$ cat config.mk
export PLATFORM = ihp-sg13g2
export DESIGN_NAME = bound_flasher_param
export DESIGN_NICKNAME = d
export VERILOG_FILES = /design/src/rtl/bound_flasher_param.sv
export SDC_FILE = /design/constraint.sdc
export NUM_CORES = 1
export LEC_CHECK = 0
export BUFFER_PORTS_ARGS = -buffer_cell sg13g2_buf_4
export CAP_MARGIN = 10
export CORE_MARGIN = 25
export CORE_UTILIZATION = 58
export CTS_CLUSTER_DIAMETER = 120
export CTS_CLUSTER_SIZE = 4
export DETAILED_ROUTE_END_ITERATION = 16
export PLACE_DENSITY = 0.81
export SYNTH_ARGS = -nofsm -noshare
export SYNTH_HDL_FRONTEND = slang
export SYNTH_SLANG_ARGS = --single-unit
$ cat constraint.sdc
create_clock -name clk -period 1.7 [get_ports clk]
set_input_delay 0.425 -clock clk [delete_from_list [all_inputs] [get_ports clk]]
set_output_delay 0.425 -clock clk [all_outputs]
set_load 0.01 [all_outputs]
$ cat src/rtl/bound_flasher_param.sv
// Parametrised bound-flasher lamp sequencer: thermometer bar fills/drains over three bounded rounds.
// Optional BOUND_FLASHER_PARAM_LOOP_EN restarts the sequence after DN3 instead of idling.
module bound_flasher_param #(
   parameter int unsigned WIDTH    = 16,
   parameter int unsigned B1       = 6,
   parameter int unsigned B2       = 11,
   parameter int unsigned STEP_DIV = 1
) (
   input  logic             clk,
   input  logic             rst,
   input  logic             flick,
   output logic [WIDTH-1:0] out,
   output logic             busy,
   output logic [2:0]       phase
);

   localparam int unsigned NW = $clog2(WIDTH + 1);
   localparam int unsigned CW = (STEP_DIV > 1) ? $clog2(STEP_DIV) : 1;

   localparam logic [2:0] IDLE = 3'd0;
   localparam logic [2:0] UP1  = 3'd1;
   localparam logic [2:0] DN1  = 3'd2;
   localparam logic [2:0] UP2  = 3'd3;
   localparam logic [2:0] DN2  = 3'd4;
   localparam logic [2:0] UP3  = 3'd5;
   localparam logic [2:0] DN3  = 3'd6;

   localparam logic [NW-1:0] N_ZERO  = '0;
   localparam logic [NW-1:0] N_ONE   = NW'(1);
   localparam logic [NW-1:0] N_B1    = NW'(B1);
   localparam logic [NW-1:0] N_B2    = NW'(B2);
   localparam logic [NW-1:0] N_TOP   = NW'(WIDTH);
   localparam logic [CW-1:0] CNT_END = CW'(STEP_DIV - 1);

   logic [2:0]       phase_q, phase_d;
   logic [NW-1:0]    n_q, n_d;
   logic [CW-1:0]    cnt_q, cnt_d;
   logic [WIDTH-1:0] out_q;
   logic             busy_q;
   logic             step;

   function automatic logic [WIDTH-1:0] therm(input logic [NW-1:0] lit);
      logic [WIDTH-1:0] bar;
      bar = '0;
      for (int i = 0; i < int'(WIDTH); i++) begin
         bar[i] = (i < int'(lit));
      end
      return bar;
   endfunction

   assign step = (cnt_q == CNT_END);

   always_comb begin
      phase_d = phase_q;
      n_d     = n_q;
      cnt_d   = cnt_q;
      if (phase_q == IDLE) begin
         cnt_d = '0;
         n_d   = N_ZERO;
         if (flick) begin
            phase_d = UP1;
            n_d     = N_ONE;
         end
      end else begin
         cnt_d = step ? '0 : cnt_q + CW'(1);
         // n and phase only move on step cycles; kickback flick is sampled here too.
         if (step) begin
            case (phase_q)
               UP1: begin
                  if (n_q == N_B1) begin
                     phase_d = DN1;
                     n_d     = N_B1 - N_ONE;
                  end else begin
                     n_d = n_q + N_ONE;
                  end
               end
               DN1: begin
                  if (n_q == N_ZERO) begin
                     phase_d = UP2;
                     n_d     = N_ONE;
                  end else begin
                     n_d = n_q - N_ONE;
                  end
               end
               UP2: begin
                  if (n_q == N_B1 && flick) begin
                     phase_d = DN1;
                     n_d     = N_B1 - N_ONE;
                  end else if (n_q == N_B2) begin
                     phase_d = DN2;
                     n_d     = N_B2 - N_ONE;
                  end else begin
                     n_d = n_q + N_ONE;
                  end
               end
               DN2: begin
                  if (n_q == N_B1) begin
                     phase_d = UP3;
                     n_d     = N_B1 + N_ONE;
                  end else begin
                     n_d = n_q - N_ONE;
                  end
               end
               UP3: begin
                  if (n_q == N_B2 && flick) begin
                     phase_d = DN2;
                     n_d     = N_B2 - N_ONE;
                  end else if (n_q == N_TOP) begin
                     phase_d = DN3;
                     n_d     = N_TOP - N_ONE;
                  end else begin
                     n_d = n_q + N_ONE;
                  end
               end
               DN3: begin
                  if (n_q == N_ZERO) begin
`ifdef BOUND_FLASHER_PARAM_LOOP_EN
                     phase_d = UP1;
                     n_d     = N_ONE;
`else
                     phase_d = IDLE;
                     n_d     = N_ZERO;
`endif
                  end else begin
                     n_d = n_q - N_ONE;
                  end
               end
               default: begin
                  phase_d = IDLE;
                  n_d     = N_ZERO;
               end
            endcase
         end
      end
   end

   // Outputs are decoded from next-state so they stay registered yet cycle-aligned with n.
   always_ff @(posedge clk) begin
      if (rst) begin
         phase_q <= IDLE;
         n_q     <= N_ZERO;
         cnt_q   <= '0;
         out_q   <= '0;
         busy_q  <= 1'b0;
      end else begin
         phase_q <= phase_d;
         n_q     <= n_d;
         cnt_q   <= cnt_d;
         out_q   <= therm(n_d);
         busy_q  <= (phase_d != IDLE);
      end
   end

   assign out   = out_q;
   assign busy  = busy_q;
   assign phase = phase_q;

endmodule

==> reports/metrics.yaml <==
status: "finished clean"
synth_xor_xnor_area_share: 0.01472
whs_ns: 0.4097
cts-root-buf: "buf_4"
max_clock_freq_mhz: 644.2
ctsResizeCount: 0
synth-compound-area-share: 0.1527
ys_seq_area_frac: 0.4141
cp.arrival_ns: 1.63
finalPower_mw: 1.270
io_pins: 23
diodes: 0
die_y_um: 121.4
ys_types: 40
antenna_found_initial: 0
syn_area_um2: 2957
synth_top_area_frac: 0.4141
hold_class: "reg2reg"
vias_per_cell: 5.895
cts_sinks: 25
overflow: 0
syn2layout_area_growth_pct: 17.18
synthFlopType: "dfrbpq_1"
dieArea_um2: 14740
hold_buffers: 0
fin_crit_ns: 1.552
grt_pass1_wl_um: 9309
initial_core_util: 0.6160
maxSlewHeadroom: 0.8814
cp_max_fo: 8
clockBufferDepth: 2
cap_violations: 0
via_count: 1521
crit_type: "reg2reg"
grt_pass1_vias: 1476
num_tap_cells: 0
fin_util: 0.7218
synth_top_area_cell: "dfrbpq_1"
dp_hpwl_um: 4800
slew_viol_final: 0
p_clk_frac: 0.189
syn_inst: 197
final-setup-viol-count: 0
synth_mux_area_frac: 0.01227
post-cts-setup-buffers: 0
tightest_slew_ns: 0.2975
avgRoutedWirePerCell_um: 22.53
rsz0062_at_grt: "no"
cts_htree_levels: 2
p_seq_frac: 0.667
coreArea_um2: 4801
irDropWorstVdd_uv: 2617
hold_viol: 0
io_buffers: 22
internal-power_mw: 1.021
drt_iter0_markers: 198
drive_above_1_share: 0.1550
drv_fanout: 0
synthSimpleGateAreaFrac: 0.2982
skew_ns: 0.003250
synth-seq-cells: 25
clk_pin_slew_ns: 0.05
leakagePower_nw: 102.2
fp-row-count: 18
fin_crit_sh: 0.9131
clock_latency_ns: 0.19
critPathRequiredTime_ns: 1.78
synth_area_leaders: "dfrbpq_1, o21ai_1, nor2_1"
grt_start_max_net_pins: 9
track_usage: 0.05732
cts_tree: "built"
layout_common_cells: "buf_4, dfrbpq_1, tiehi, o21ai_1, nor2_1"
synth_comb_area_leader: "simple AND/OR/NAND/NOR gates"
firstDrtPassIters: 6
nets: 260
die_w_um: 121.4
switching_power_mw: 0.2489
final_common_cell: "buf_4"
routabilityCongestion: 0.5182
avgSynthCellArea_um2: 15.01
drc_errors: 0
start_kind: "flip-flop"
crit_path_end_kind: "flip-flop"
p_comb_frac: 0.144
power_density_nw_per_um2: 366.3
rrSetupSlack_ns: 0.15
yosys_warnings: 1
ant_nets: 0
routed_wl_um: 5813
p_sw_frac: 0.1961
fin_setup_tns_ns: 0
cts_buffers: 5
[path summary, 6_finish.rpt]
path                 start  endpoint  depth (start not counted)
setup / recovery    n_q[3]   out[10]                          8
setup reg to reg    n_q[3]   out[10]                          8
hold / removal    phase[0]  phase[2]                          2
hold reg to reg   phase[0]  phase[2]                          2
[power groups by stage]
stage | Sequential, mW | Combinational, mW | Clock, mW
after floorplan | 0.856 | 0.127 | 0
after global placement | 0.857 | 0.174 | 0
after detailed placement | 0.858 | 0.180 | 0
after CTS | 0.847 | 0.181 | 0.248
after global routing | 0.849 | 0.203 | 0.271
final | 0.847 | 0.182 | 0.240
[cell type report]
type                       count  area, µm²
timing repair buffer          42      466.3
clock buffer                   5      72.58
multi-input combinational    143       1413
tie                           26      188.7
fill                         230       1335
clock inverter                 3      16.33
sequential                    25       1225
inverter                      14      83.46
[cell usage after synthesis (2+ instances only)]
| cell | instances |
|---|---|
| o21ai_1 | 23 |
| mux2_1 | 2 |
| or3_1 | 2 |
| nand2b_1 | 8 |
| a22oi_1 | 4 |
| buf_1 | 4 |
| buf_8 | 4 |
| nand3_1 | 2 |
| a21oi_1 | 11 |
| nand2_1 | 14 |
| nor3_1 | 7 |
| nor3_2 | 3 |
| xnor2_1 | 2 |
| buf_4 | 3 |
| a221oi_1 | 5 |
| nor4_1 | 7 |
| nor2b_1 | 7 |
| inv_1 | 12 |
| or2_1 | 5 |
| nand4_1 | 6 |
| nor2_1 | 20 |
| dfrbpq_1 | 25 |
| and2_1 | 2 |
| and4_1 | 2 |
| or2_2 | 2 |
[critical path, stage by stage, from the launching register on]
cell,delay [ns]
dfrbpq_1,0.26
buf_2,0.15
nand2b_1,0.10
nor4_1,0.28
o21ai_1,0.12
a221oi_1,0.23
inv_1,0.14
a21oi_1,0.10
o21ai_1,0.07
[per-layer routing]
| layer | vias up | wire length, µm | global-route usage |
|---|---|---|---|
| Metal1 | 799 | - | - |
| Metal4 | 0 | 283 | 0 |
| Metal2 | 663 | 3135 | 0.1533 |
| Metal3 | 59 | 2394 | 0.08408 |
| Metal5 | - | 0 | 0 |
[state kept, by name, indices dropped and copies added (netlist names)]
name and flops:
phase 3, busy 1, n_q 5, out 15
cnt_q 1
[cells by family after synthesis]
group | count (synthesis)
buf+inv | 27
simple gates | 93
xor+xnor | 3
other cells | 2
mux | 2
compound gates | 45
flops | 25
[through the flow]
stage | setup slack [ns] | instance area, µm² | cells
2_1_floorplan | 0.3505 | 3132 | 221
3_3_place_gp | 0.1666 | 3377 | 250
3_5_place_dp | 0.1089 | 3377 | 250
4_1_cts | 0.1600 | 3466 | 258
5_1_grt | 0.006861 | 3466 | 258
6_report | 0.1477 | 3466 | 258
(Power assumes the default switching activity.)
